[src/rtl/pq_pkg.sv]
// Shared state encoding, LED levels, parameter defaults and the LFSR tap table
// for the priority-queue pushbutton front end.
package pq_pkg;

   typedef enum logic [2:0] {
      ST_IDLE,
      ST_ADD,
      ST_REMOVE,
      ST_WAIT,
      ST_DISPLAY,
      ST_FULL,
      ST_EMPTY
   } pq_state_e;

   localparam logic [2:0] RGB_OFF = 3'd0;
   localparam logic [2:0] RGB_DIM = 3'd1;
   localparam logic [2:0] RGB_MID = 3'd4;
   localparam logic [2:0] RGB_MAX = 3'd7;

   localparam int KEY_W_DEF       = 4;
   localparam int DEPTH_DEF       = 8;
   localparam int DB_CYCLES_DEF   = 500000;
   localparam int DISP_CYCLES_DEF = 100000000;
   localparam int AUTO_PERIOD_DEF = 50000000;

   // Feedback taps (bit mask, bit 0 = LSB) for a maximal-length shift-left
   // Fibonacci LFSR of the given width.
   function automatic logic [31:0] lfsr_taps(input int width);
      case (width)
         2:       return 32'h0000_0003;
         3:       return 32'h0000_0006;
         4:       return 32'h0000_000C;
         5:       return 32'h0000_0014;
         6:       return 32'h0000_0030;
         7:       return 32'h0000_0060;
         8:       return 32'h0000_00B8;
         9:       return 32'h0000_0110;
         10:      return 32'h0000_0240;
         11:      return 32'h0000_0500;
         12:      return 32'h0000_0829;
         13:      return 32'h0000_100D;
         14:      return 32'h0000_2015;
         15:      return 32'h0000_6000;
         16:      return 32'h0000_D008;
         default: return 32'h0000_0003;
      endcase
   endfunction

endpackage

[src/rtl/pq_btn_cond.sv]
// Raw pushbutton conditioner: two-flop synchroniser, stability debounce and a
// one-cycle pulse on each debounced rising edge.
module pq_btn_cond #(
   parameter int DB_CYCLES = 4
) (
   input  logic clk,
   input  logic rst,
   input  logic btn,
   output logic pulse
);

   localparam int CW = (DB_CYCLES > 1) ? $clog2(DB_CYCLES) : 1;
   localparam logic [CW-1:0] CNT_LOAD = CW'(DB_CYCLES - 1);

   logic [1:0]    sync_q;
   logic          stable_q;
   logic [CW-1:0] cnt_q;

   // The debounced level only moves after DB_CYCLES consecutive samples that
   // disagree with it; any agreeing sample restarts the count.
   always_ff @(posedge clk) begin
      if (rst) begin
         sync_q   <= '0;
         stable_q <= 1'b0;
         cnt_q    <= CNT_LOAD;
         pulse    <= 1'b0;
      end else begin
         sync_q <= {sync_q[0], btn};
         pulse  <= 1'b0;
         if (sync_q[1] == stable_q) begin
            cnt_q <= CNT_LOAD;
         end else if (cnt_q == '0) begin
            stable_q <= sync_q[1];
            cnt_q    <= CNT_LOAD;
            pulse    <= sync_q[1];
         end else begin
            cnt_q <= cnt_q - 1'b1;
         end
      end
   end

endmodule

[src/rtl/pq_ui_ctl.sv]
// Pushbutton / LED front end for a min-priority-queue core.
// Define PQ_AUTO_EN to add the start-button driven LFSR fill/drain demo.
//
// state      | meaning
// IDLE       | waiting for a button pulse (or an auto tick)
// ADD        | one-cycle pq_push with the latched key
// REMOVE     | one-cycle pq_pop
// WAIT       | core busy; op_pop_q tells which op is pending
// DISPLAY    | result shown for DISP_CYCLES cycles
// FULL       | push refused, shown for DISP_CYCLES cycles
// EMPTY      | pop refused, shown for DISP_CYCLES cycles
module pq_ui_ctl
   import pq_pkg::*;
#(
   parameter int KEY_W       = KEY_W_DEF,
   parameter int DEPTH       = DEPTH_DEF,
   parameter int DB_CYCLES   = DB_CYCLES_DEF,
   parameter int DISP_CYCLES = DISP_CYCLES_DEF,
   parameter int AUTO_PERIOD = AUTO_PERIOD_DEF
) (
   input  logic                       clk,
   input  logic                       rst,
   input  logic                       btn_start,
   input  logic                       btn_add,
   input  logic                       btn_remove,
   input  logic [KEY_W-1:0]           sw_key,
   output logic                       pq_push,
   output logic                       pq_pop,
   output logic [KEY_W-1:0]           pq_key,
   input  logic                       pq_done,
   input  logic [KEY_W-1:0]           pq_dout,
   input  logic                       pq_full,
   input  logic                       pq_empty,
   output logic [2:0]                 rgb_r,
   output logic [2:0]                 rgb_g,
   output logic [2:0]                 rgb_b,
   output logic [KEY_W-1:0]           disp_in,
   output logic [KEY_W-1:0]           disp_out,
   output logic [$clog2(DEPTH+1)-1:0] disp_cnt,
   output logic                       sigIDLE,
   output logic                       sigSTART,
   output logic                       sigADD,
   output logic                       sigREMOVE,
   output logic                       sigDISPLAY,
   output logic                       sigFULL,
   output logic                       sigEMPTY
);

   localparam int CNT_W = $clog2(DEPTH + 1);
   localparam int DT_W  = (DISP_CYCLES > 1) ? $clog2(DISP_CYCLES) : 1;
   localparam logic [DT_W-1:0]  DISP_LOAD = DT_W'(DISP_CYCLES - 1);
   localparam logic [CNT_W-1:0] CNT_MAX   = CNT_W'(DEPTH);

   pq_state_e        state_q, state_d;
   logic             op_pop_q, op_pop_d;
   logic             key_load;
   logic [DT_W-1:0]  disp_tmr_q;
   logic             add_p, rm_p;
   logic             manual_en;
   logic             auto_add, auto_rm;
   logic [KEY_W-1:0] auto_key;

   pq_btn_cond #(.DB_CYCLES(DB_CYCLES)) u_btn_add (
      .clk   (clk),
      .rst   (rst),
      .btn   (btn_add),
      .pulse (add_p)
   );

   pq_btn_cond #(.DB_CYCLES(DB_CYCLES)) u_btn_remove (
      .clk   (clk),
      .rst   (rst),
      .btn   (btn_remove),
      .pulse (rm_p)
   );

`ifdef PQ_AUTO_EN
   localparam int AT_W = (AUTO_PERIOD > 1) ? $clog2(AUTO_PERIOD) : 1;
   localparam logic [AT_W-1:0]  AUTO_LOAD = AT_W'(AUTO_PERIOD - 1);
   localparam logic [KEY_W-1:0] TAPS      = KEY_W'(lfsr_taps(KEY_W));

   logic             start_p;
   logic             auto_run_q;
   logic             drain_q;
   logic [AT_W-1:0]  auto_tmr_q;
   logic [KEY_W-1:0] lfsr_q;
   logic             auto_tick;

   pq_btn_cond #(.DB_CYCLES(DB_CYCLES)) u_btn_start (
      .clk   (clk),
      .rst   (rst),
      .btn   (btn_start),
      .pulse (start_p)
   );

   assign auto_tick = auto_run_q && (state_q == ST_IDLE) && !start_p && (auto_tmr_q == '0);
   assign auto_add  = auto_tick && !drain_q && !pq_full;
   assign auto_rm   = auto_tick && !auto_add && !pq_empty;
   assign auto_key  = lfsr_q;
   assign manual_en = !auto_run_q && !start_p;
   assign sigSTART  = auto_run_q;

   // Fill until the core reports full, then drain until empty, then stop.
   always_ff @(posedge clk) begin
      if (rst) begin
         auto_run_q <= 1'b0;
         drain_q    <= 1'b0;
         auto_tmr_q <= AUTO_LOAD;
         lfsr_q     <= '1;
      end else if ((state_q == ST_IDLE) && start_p) begin
         auto_run_q <= !auto_run_q;
         drain_q    <= 1'b0;
         auto_tmr_q <= AUTO_LOAD;
      end else if (auto_run_q && (state_q == ST_IDLE)) begin
         if (auto_tmr_q != '0) begin
            auto_tmr_q <= auto_tmr_q - 1'b1;
         end else begin
            auto_tmr_q <= AUTO_LOAD;
            if (auto_add) begin
               lfsr_q <= {lfsr_q[KEY_W-2:0], ^(lfsr_q & TAPS)};
            end else if (auto_rm) begin
               drain_q <= 1'b1;
            end else begin
               auto_run_q <= 1'b0;
               drain_q    <= 1'b0;
            end
         end
      end
   end
`else
   logic unused_start;
   assign unused_start = btn_start;
   assign auto_add     = 1'b0;
   assign auto_rm      = 1'b0;
   assign auto_key     = '0;
   assign manual_en    = 1'b1;
   assign sigSTART     = 1'b0;
`endif

   always_comb begin
      state_d  = state_q;
      op_pop_d = op_pop_q;
      key_load = 1'b0;
      case (state_q)
         ST_IDLE: begin
            if (auto_add) begin
               state_d  = ST_ADD;
               op_pop_d = 1'b0;
               key_load = 1'b1;
            end else if (auto_rm) begin
               state_d  = ST_REMOVE;
               op_pop_d = 1'b1;
            end else if (manual_en && rm_p) begin
               // remove wins over a coincident add
               state_d  = pq_empty ? ST_EMPTY : ST_REMOVE;
               op_pop_d = 1'b1;
            end else if (manual_en && add_p) begin
               state_d  = pq_full ? ST_FULL : ST_ADD;
               op_pop_d = 1'b0;
               key_load = !pq_full;
            end
         end
         ST_ADD:     state_d = ST_WAIT;
         ST_REMOVE:  state_d = ST_WAIT;
         ST_WAIT:    if (pq_done) state_d = ST_DISPLAY;
         ST_DISPLAY: if (disp_tmr_q == '0) state_d = ST_IDLE;
         ST_FULL:    if (disp_tmr_q == '0) state_d = ST_IDLE;
         ST_EMPTY:   if (disp_tmr_q == '0) state_d = ST_IDLE;
         default:    state_d = ST_IDLE;
      endcase
   end

   always_ff @(posedge clk) begin
      if (rst) begin
         state_q    <= ST_IDLE;
         op_pop_q   <= 1'b0;
         pq_key     <= '0;
         disp_in    <= '0;
         disp_out   <= '0;
         disp_cnt   <= '0;
         disp_tmr_q <= DISP_LOAD;
      end else begin
         state_q  <= state_d;
         op_pop_q <= op_pop_d;
         if (key_load) begin
            pq_key <= auto_add ? auto_key : sw_key;
         end
         if ((state_q == ST_WAIT) && pq_done) begin
            if (op_pop_q) begin
               disp_out <= pq_dout;
               if (disp_cnt != '0) disp_cnt <= disp_cnt - 1'b1;
            end else begin
               disp_in <= pq_key;
               if (disp_cnt != CNT_MAX) disp_cnt <= disp_cnt + 1'b1;
            end
         end
         // Hold-state timer: reloaded everywhere else, counted down while held.
         if (state_q inside {ST_DISPLAY, ST_FULL, ST_EMPTY}) begin
            if (disp_tmr_q != '0) disp_tmr_q <= disp_tmr_q - 1'b1;
         end else begin
            disp_tmr_q <= DISP_LOAD;
         end
      end
   end

   assign pq_push = (state_q == ST_ADD);
   assign pq_pop  = (state_q == ST_REMOVE);

   always_comb begin
      sigIDLE    = 1'b0;
      sigADD     = 1'b0;
      sigREMOVE  = 1'b0;
      sigDISPLAY = 1'b0;
      sigFULL    = 1'b0;
      sigEMPTY   = 1'b0;
      rgb_r      = RGB_OFF;
      rgb_g      = RGB_OFF;
      rgb_b      = RGB_OFF;
      case (state_q)
         ST_IDLE: begin
            sigIDLE = 1'b1;
            rgb_b   = RGB_DIM;
         end
         ST_ADD: begin
            sigADD = 1'b1;
            rgb_g  = RGB_MAX;
         end
         ST_REMOVE: begin
            sigREMOVE = 1'b1;
            rgb_b     = RGB_MAX;
         end
         ST_WAIT: begin
            if (op_pop_q) begin
               sigREMOVE = 1'b1;
               rgb_b     = RGB_MAX;
            end else begin
               sigADD = 1'b1;
               rgb_g  = RGB_MAX;
            end
         end
         ST_DISPLAY: begin
            sigDISPLAY = 1'b1;
            rgb_g      = RGB_MID;
         end
         ST_FULL: begin
            sigFULL = 1'b1;
            rgb_r   = RGB_MAX;
         end
         ST_EMPTY: begin
            sigEMPTY = 1'b1;
            rgb_r    = RGB_MAX;
            rgb_b    = RGB_MAX;
         end
         default: ;
      endcase
   end

endmodule

[config.mk]
export PLATFORM = ihp-sg13g2
export DESIGN_NAME = pq_ui_ctl
export DESIGN_NICKNAME = d
export VERILOG_FILES = /design/src/rtl/pq_pkg.sv /design/src/rtl/pq_btn_cond.sv /design/src/rtl/pq_ui_ctl.sv
export SDC_FILE = /design/constraint.sdc
export NUM_CORES = 1
export LEC_CHECK = 0
export BUFFER_PORTS_ARGS = -buffer_cell sg13g2_buf_2
export CORE_MARGIN = 25
export CORE_UTILIZATION = 55
export DETAILED_ROUTE_END_ITERATION = 10
export PLACE_DENSITY = 0.79
export REMOVE_ABC_BUFFERS = 1
export SYNTH_ARGS = -nofsm -noshare
export SYNTH_HDL_FRONTEND = slang
export SYNTH_SLANG_ARGS = --single-unit
[constraint.sdc]
create_clock -name clk -period 1.4 [get_ports clk]
set_input_delay 0.14 -clock clk [delete_from_list [all_inputs] [get_ports clk]]
set_output_delay 0.14 -clock clk [all_outputs]
set_load 0.05 [all_outputs]
==> flow_summary.ini, run 1 <==
[cts]
clock-sinks = 93
cts_made_buffers = 17
cts_tree = built
worstSkewPairLatency_ns = 0.33
cts.clk_slew.worst_paths_ns = 0.04
cts_root_buffer = buf_4
clk_path_buf_depth = 2
cts_max_level = 4

[hold_path]
min_path_type = input port to flop
worstHoldStart = pq_done

[synthesis]
yosys.area.top_type = dfrbpq_1
ys_seq_area_share_pct = 54.7
synth_area_leaders = dfrbpq_1, nand2_1, a21oi_1
syn_inst = 488
synth_ff_type = dfrbpq_1
netlist_area_sq_um = 8330
ys_seq_elements = 93
yosysMostFrequentCell = dfrbpq_1
synth_common_cells = dfrbpq_1, nand2_1, a21oi_1
yosysTopAreaCellShare_pct = 54.7
yosys_warnings = 1
yosysUniqueCellTypes = 33
syn_avg_cell_area_sq_um = 17.1

[setup_path]
path_cells = buf_2 > inv_1 > a21oi_1 > nor2_2 > or2_1 > buf_2
path_common_cell = buf_2
cp.required_ns = 1.26
crit_buf_inv = 3
startpoint_type = flop
endpoint_kind = output port
cp_top_family = buffers and inverters
crit_type = flop to output port
critPathLaunch = state_q[0]$_SDFFE_PP0P_
worstReg2RegStart = disp_tmr_q[0]$_SDFFE_PP1P_
critPathMaxFanout = 7
cp_slowest_cell = dfrbpq_2
cp_slowest_stage_delay_ns = 0.23
arrival_ns = 1.17

[flow_run]
cap_viol_max_count = 0

[route]
wire_per_inst_microns = 20.3
ant_nets = 0
first_pass_iters = 4
drcViolationCount = 0
drt_iter0_drc = 235
dr_total_vias = 3767
wl_microns = 13700
viasPerCell = 5.58

[floorplan]
dieArea_sq_um = 30000
io_pins = 50
initial_core_util_pct = 56.3
core_area_sq_um = 14800
num_tap_cells = 0
die_h_microns = 173
rows = 32
die_width_microns = 173

[pwr]
p_per_area_nw_per_um2 = 599
power.leakage_nw = 343
peakVddDrop_v = 0.0225

[placed_design]
hpwl_microns = 10400
gp_congestion = 0.570
pre_cts_ws_ns = 0.0596
io_buffer_count = 47
place_inst = 636

[grt]
antenna_found_initial = 0
grt_pass1_vias = 3696
grt_use_total_pct = 6.16
grt_pass1_wl_microns = 22200
grt_max_degree = 17
overflow = 0

[cells_and_area]
synthToLayoutAreaGrowth_pct = 21.9
n_antenna_cell = 0
multi_input_comb_area_sq_um = 3430
drive_gt1_share_pct = 13.5
stdcell_count = 675
fillCellCount = 703
nNetsFinal = 690
post-route-util_pct = 68.6
register_area_sq_um = 4560

[sta]
finalClockSkew_ns = 0.00514
slew_violations = 0
whs_ns = 0.127
max_freq_ghz = 0.764
layout_setup_ws_ns = 0.0903
worstMarginPinSlew_ns = 0.333
period_needed_ns = 1.31
finalSetupViolCount = 0
drv_fanout = 1
hold_viol_final = 0
fin_crit_sh_pct = 93.6
slew_headroom_pct = 86.7

[run_status]
violations = fanout limit
status = finished, violations left
==> power by group <==
group	internal, W	total, W	switching (W)
combinational	0.000313	0.00103	0.000714
clock	0.000868	0.00151	0.000639
sequential	0.00350	0.00355	0.0000488
total	0.00468	0.00608	0.00140
==> worst paths after layout <==
kind	endpoint	slack, ns	depth (start not counted)
max	rgb_b[0]	0.09	6
min	state_q[2]$_SDFFE_PP0P_	0.13	5
max reg2reg	disp_tmr_q[25]$_SDFFE_PP0P_	0.11	6
min reg2reg	u_btn_add.sync_q[1]$_SDFF_PP0_	0.26	1
==> through the flow <==
stage | power [W] | area, sq um | TNS (ns)
6_report | 0.00608 | 10200 | 0
5_1_grt | 0.00629 | 10200 | -0.0270
4_1_cts | 0.00607 | 10100 | 0
3_5_place_dp | 0.00454 | 9460 | 0
3_3_place_gp | 0.00452 | 9460 | 0
2_1_floorplan | 0.00421 | 8720 | -2.76
==> routing by layer <==
metal	global-route usage [%]	routed length, microns	up-vias
Metal1	-	-	2030
Metal2	16.3	7900	1648
Metal3	8.99	5460	89
Metal4	0.161	335	0
Metal5	0	0	-
==> worst register-to-register path: cells and delay by family (launching register included) <==
kind / cells / stage delay (ns)
and+or+nand+nor: 4 / 0.75
DFF: 1 / 0.21
buffers and inverters: 1 / 0.11
AOI/OAI and AO/OA: 1 / 0.09
==> layout by cell type, fill, tap and decap left out, drive strengths merged <==
| master | instances |
|---|---|
| or4 | 3 |
| nand3b | 18 |
| nor3 | 20 |
| nand3 | 27 |
| nor4 | 18 |
| and3 | 5 |
| tielo | 1 |
| xnor2 | 10 |
| dfrbpq | 93 |
| or2 | 10 |
| nand4 | 7 |
| mux2 | 1 |
| and2 | 6 |
| dlygate4sd3 | 11 |
| or3 | 5 |
| a21o | 3 |
| o21ai | 29 |
| buf | 112 |
| tiehi | 93 |
| nor2b | 7 |
| nand2 | 65 |
| a21oi | 40 |
| a221oi | 4 |
| inv | 15 |
| xor2 | 12 |
| nor2 | 32 |
| a22oi | 3 |
| nand2b | 25 |
==> state kept, by name (all words and copies together), names as in the netlist <==
name	cells
u_btn_remove.pulse	1
op_pop_q	1
u_btn_add.pulse	1
u_btn_remove.sync_q	2
disp_out	4
state_q	3
u_btn_remove.cnt_q	19
u_btn_add.stable_q	1
disp_cnt	4
u_btn_add.sync_q	2
u_btn_add.cnt_q	19
disp_tmr_q	27
pq_key	4
u_btn_remove.stable_q	1
disp_in	4
==> logic make-up after synthesis <==
kind of cell / synth area share, %
and+or+nand+nor: 27.8
DFF: 54.7
AOI/OAI and AO/OA: 9.06
buffers and inverters: 4.20
xor gates and xnor gates: 3.83
other: 0.174
muxes: 0.218
==> layout make-up <==
type	instances	area share (%)
clock buffer	17	3.86
clock inverter	3	0.161
inverter	12	0.643
multi-input combinational	350	33.8
sequential	93	44.9
tie	94	6.72
timing repair buffer	106	9.97
==> timing repair <==
item,in CTS,in global routing
hold buffers,11,0
pin swaps,0,5
setup buffers,0,8
endpoints found under the setup margin,2,38
resized for setup,3,6
endpoints found under the hold margin,11,0
(Power assumes the default switching activity.)
==> inputs of run 2 (changes only) <==
- CTS_BUF_LIST: unset -> sg13g2_buf_8
- MAX_ROUTING_LAYER: unset -> Metal4
==> run 2 against run 1 <==
Compared with the run above:
- the flow still finishes with violations (fanout limit)
- cell count is 1.9% lower
- sequential share of layout area is 0.91 points higher
- clock power hardly changed
- sequential power hardly changed
- sequential cell count stayed put
- setup slack better by 0.0097 ns
- routed wire length is 2.3% lower
- final area is 2.0% lower
- die area stayed put
- fmax is 0.75% higher
- critical path type unchanged
- largest cell class unchanged
==> flow_summary.ini, run 2 (synthesis gave the netlist of run 1 again) <==
[run_status]
status = finished, violations left
violations = fanout limit

[floorplan]
dieArea_sq_um = 30000
num_tap_cells = 0
io_pins = 50
rows = 32
core_area_sq_um = 14800
die_width_microns = 173
initial_core_util_pct = 56.3
die_h_microns = 173

[pwr]
power.leakage_nw = 351
p_per_area_nw_per_um2 = 607
peakVddDrop_v = 0.0129

[cells_and_area]
largest-register = disp_tmr_q
drive_gt1_share_pct = 13.0
synthToLayoutAreaGrowth_pct = 19.4
nNetsFinal = 677
n_antenna_cell = 0
largest_reg_flops = 27
fillCellCount = 720
layout_common_cells = dfrbpq_1, tiehi, nand2_1
register_area_sq_um = 4560
top_regs = disp_tmr_q: 27 flops, u_btn_add.cnt_q: 19 flops, u_btn_remove.cnt_q: 19 flops
multi_input_comb_area_sq_um = 3420
stdcell_count = 662
post-route-util_pct = 67.2

[cts]
worstSkewPairLatency_ns = 0.23
clk_path_buf_depth = 2
cts.clk_slew.worst_paths_ns = 0.03
clock-sinks = 93
cts_root_buffer = buf_8
cts_made_buffers = 17
cts_tree = built
cts_max_level = 4

[placed_design]
place_inst = 636
hpwl_microns = 10400
io_buffer_count = 47
gp_congestion = 0.712

[setup_path]
worstReg2RegStart = disp_tmr_q[0]$_SDFFE_PP1P_
crit_type = flop to output port
startpoint_type = flop
endpoint_kind = output port
critPathLaunch = state_q[0]$_SDFFE_PP0P_
r2r_cells = 6
cp.required_ns = 1.26
arrival_ns = 1.16
critPathMaxFanout = 7

[sta]
slew_headroom_pct = 86.7
finalSetupTns_ns = 0
period_needed_ns = 1.30
slew_violations = 0
whs_ns = 0.0649
drv_fanout = 1
rsz0062_at_grt = no
worstMarginPinSlew_ns = 0.333
fin_crit_sh_pct = 92.9
finalSetupViolCount = 0
finalClockSkew_ns = 0.00542
max_freq_ghz = 0.769
hold_viol_final = 0

[route]
wirelength_metal2_microns = 7620
wl_microns = 13400
wire_per_inst_microns = 20.2
dr_total_vias = 3703
metal3_length_microns = 5410
ant_nets = 0
viasPerCell = 5.59
drt_iter0_drc = 211
first_pass_iters = 4
drcViolationCount = 0
metal4WireLength_microns = 351

[grt]
grt_max_degree = 17
grt_pass1_wl_microns = 21900
grt_pass1_vias = 3662
antenna_found_initial = 0
grt_use_total_pct = 8.40
overflow = 0

[flow_run]
cap_viol_max_count = 0

[hold_path]
hold_depth = 2
worstHoldStart = btn_add
min_path_type = input port to flop
-- run 2: repair_timing --
item | CTS | global route
resized for setup | 0 | 3
setup buffers | 0 | 6
hold buffers | 0 | 0
endpoints found under the setup margin | 0 | 39
-- run 2: critical path, stage by stage, from the launching register on --
cell and delay, ns:
dfrbpq_1 0.26, buf_1 0.18, inv_1 0.10, a21oi_1 0.08
nor2_1 0.07, or2_1 0.11, buf_2 0.14
-- run 2: per-stage QoR --
step                area (sq um)  setup WS (ns)  total power [W]
global route                9950        0.00781          0.00625
global placement            9460          0.108          0.00452
CTS                         9880         0.0379          0.00607
finish                      9950          0.100          0.00604
detailed placement          9460         0.0596          0.00454
floorplan                   8720         -0.586          0.00421
-- run 2: routing by layer --
layer,vias up,track usage (%),share of wire (%)
Metal4,0,0.146,2.6
Metal5,-,-,0
Metal1,2005,-,-
Metal3,78,8.95,40
Metal2,1620,16.0,57
-- run 2: final timing paths --
kind | slack, ns | to
worst min-delay path | 0.06 | u_btn_add.sync_q[0]$_SDFF_PP0_
worst max register to register | 0.10 | disp_tmr_q[25]$_SDFFE_PP0P_
worst max-delay path | 0.10 | rgb_b[0]
worst min register to register | 0.26 | u_btn_add.sync_q[1]$_SDFF_PP0_
-- run 2: area by class of cell --
cell class	count	area share, %
multi-input cells	350	34.4
flip-flops and latches	93	45.8
tie cells	94	6.85
inverters	12	0.656
repair buffers	93	8.13
clock buffers	17	4.03
clock inverters	3	0.164
-- run 2: power breakdown --
group / internal [W] / switching (W) / total, W
Clock: 0.000890 / 0.000628 / 0.00152
Sequential: 0.00350 / 0.0000461 / 0.00355
Combinational: 0.000275 / 0.000698 / 0.000974
Total: 0.00467 / 0.00137 / 0.00604
==> inputs of run 3 (changes only) <==
- clock period: 1.4 -> 1.2 ns (I/O delays scaled with it)
==> run 3 against run 2 <==
Compared with the run above:
- the flow finishes with violations (fanout limit, setup timing)
- sequential cell count did not move
- core utilization up 5.2 points
- hold slack worse by 0.024 ns
- cell count grew 8.9%
- power increased by 19%
- sequential share of layout area decreased by 3.1 points
- final area increased by 7.7%
- setup slack got worse by 0.14 ns
- count of clock-buffer cells in the layout stayed put
- die area is the same
- critical endpoint is now state_q[1]$_SDFFE_PP0P_
==> flow_summary.ini, run 3 (synthesis gave the netlist of run 1 again) <==
[setup_path]
arrival_ns = 1.34
startpoint_type = flop
critPathLaunch = disp_tmr_q[26]$_SDFFE_PP1P_
cp_slowest_cell = dfrbpq_1
critPathMaxFanout = 8
path_cells = nor4_2 > nand4_1 > buf_1 > nand3b_1 > buf_4 > buf_1 > a22oi_1 > a221oi_1
cp.required_ns = 1.30
crit_type = flop to flop
path_common_cell = buf_1
endpoint_kind = flop
r2r_setup_slack_ns = -0.04
cp_top_family = simple AND/OR/NAND/NOR gates
crit_buf_inv = 3
worstReg2RegStart = disp_tmr_q[26]$_SDFFE_PP1P_
cp_slowest_stage_delay_ns = 0.19

[placed_design]
placement.cell_area_sq_um = 9840
hpwl_microns = 11200
place_inst = 678
io_buffer_count = 47
gp_congestion = 0.708

[run_status]
violations = fanout limit, setup timing
status = finished, violations left

[sta]
max_freq_ghz = 0.806
slew_headroom_pct = 85.1
worstMarginPinSlew_ns = 0.373
hold_viol_final = 0
slew_violations = 0
finalSetupViolCount = 2
rsz0062_at_grt = yes
period_needed_ns = 1.24
layout_setup_ws_ns = -0.0409
fin_crit_sh_pct = 103
drv_fanout = 1
finalClockSkew_ns = 0.00427

[cells_and_area]
largest_reg_flops = 27
fillCellCount = 663
largest-register = disp_tmr_q
stdcell_count = 721
n_antenna_cell = 0
post-route-util_pct = 72.4
postLayoutCellArea_sq_um = 10700
top_regs = disp_tmr_q: 27 flops, u_btn_add.cnt_q: 19 flops, u_btn_remove.cnt_q: 19 flops
drive_gt1_share_pct = 18.7
synthToLayoutAreaGrowth_pct = 28.7
layout_common_cells = tiehi, dfrbpq_1, buf_1
final_common_cell = tiehi
nNetsFinal = 736

[grt]
grt_use_total_pct = 9.21
grt_pass1_wl_microns = 24200
grt_max_degree = 17
antenna_found_initial = 0
overflow = 0
grt_pass1_vias = 4058

[cts]
cts_max_level = 4
cts_tree = built
worstSkewPairLatency_ns = 0.23
cts_root_buffer = buf_8
clock-sinks = 93
clk_path_buf_depth = 2
cts_made_buffers = 17
cts.clk_slew.worst_paths_ns = 0.03
postCtsHoldBufs = 0

[route]
first_pass_iters = 4
wl_microns = 14800
wire_per_inst_microns = 20.5
viasPerCell = 5.60
drt_iter0_drc = 233
ant_nets = 0
drcViolationCount = 0
dr_total_vias = 4039

[floorplan]
rows = 32
core_area_sq_um = 14800
die_h_microns = 173
dieArea_sq_um = 30000
num_tap_cells = 0
die_width_microns = 173
io_pins = 50
initial_core_util_pct = 56.3

[pwr]
p_per_area_nw_per_um2 = 671
peakVddDrop_v = 0.0106
power.leakage_nw = 317

[hold_path]
worstHoldStart = btn_remove
min_path_type = input port to flop

[flow_run]
cap_viol_max_count = 0
run 3: worst paths after layout:
check / depth (start not counted) / endpoint
worst max register to register: 8 / state_q[1]$_SDFFE_PP0P_
worst max-delay path: 8 / state_q[1]$_SDFFE_PP0P_
worst min-delay path: 2 / u_btn_remove.sync_q[0]$_SDFF_PP0_
worst min register to register: 1 / u_btn_remove.sync_q[1]$_SDFF_PP0_
run 3: where the power goes:
group / internal (W) / total [W] / switching, W
combinational: 0.000400 / 0.00125 / 0.000854
sequential: 0.00409 / 0.00414 / 0.0000521
clock: 0.00104 / 0.00180 / 0.000760
total: 0.00553 / 0.00720 / 0.00167
run 3: metal layers:
layer   part of all wire, %  wire, microns  vias up  track usage, %
Metal1                    -              -     2132               -
Metal2                   58           8510     1812            18.0
Metal3                   39           5740       95            9.52
Metal4                  3.4            509        0          0.0438
Metal5                    0              0        -               -
run 3: layout make-up:
cell class              count  area [sq um]  share of cell area, %
inverters                  12          68.9                  0.643
clock inverters             3          16.3                  0.152
multi-input cells         350          3590                   33.5
repair buffers            152          1390                   12.9
clock buffers              17           401                   3.74
tie cells                  94           682                   6.36
flip-flops and latches     93          4570                   42.6
run 3: repair_timing:
item                                   4_1_cts  5_1_grt
pin swaps                                    9       38
resized for setup                           10       47
setup buffers                                6       19
endpoints found under the hold margin        0        0
setup endpoints to repair                   20       76
cloned                                       0        0
run 3: through the flow:
step	setup TNS (ns)	setup WS (ns)	total power, W	hold slack [ns]
after floorplan	-10.32	-0.766	0.00491	0.173
after global placement	0	0.00346	0.00530	0.250
after detailed placement	-0.275	-0.0604	0.00533	0.260
after CTS	-0.152	-0.0281	0.00715	0.0267
after global routing	-1.34	-0.0940	0.00745	0.0116
final	-0.0803	-0.0409	0.00720	0.0409
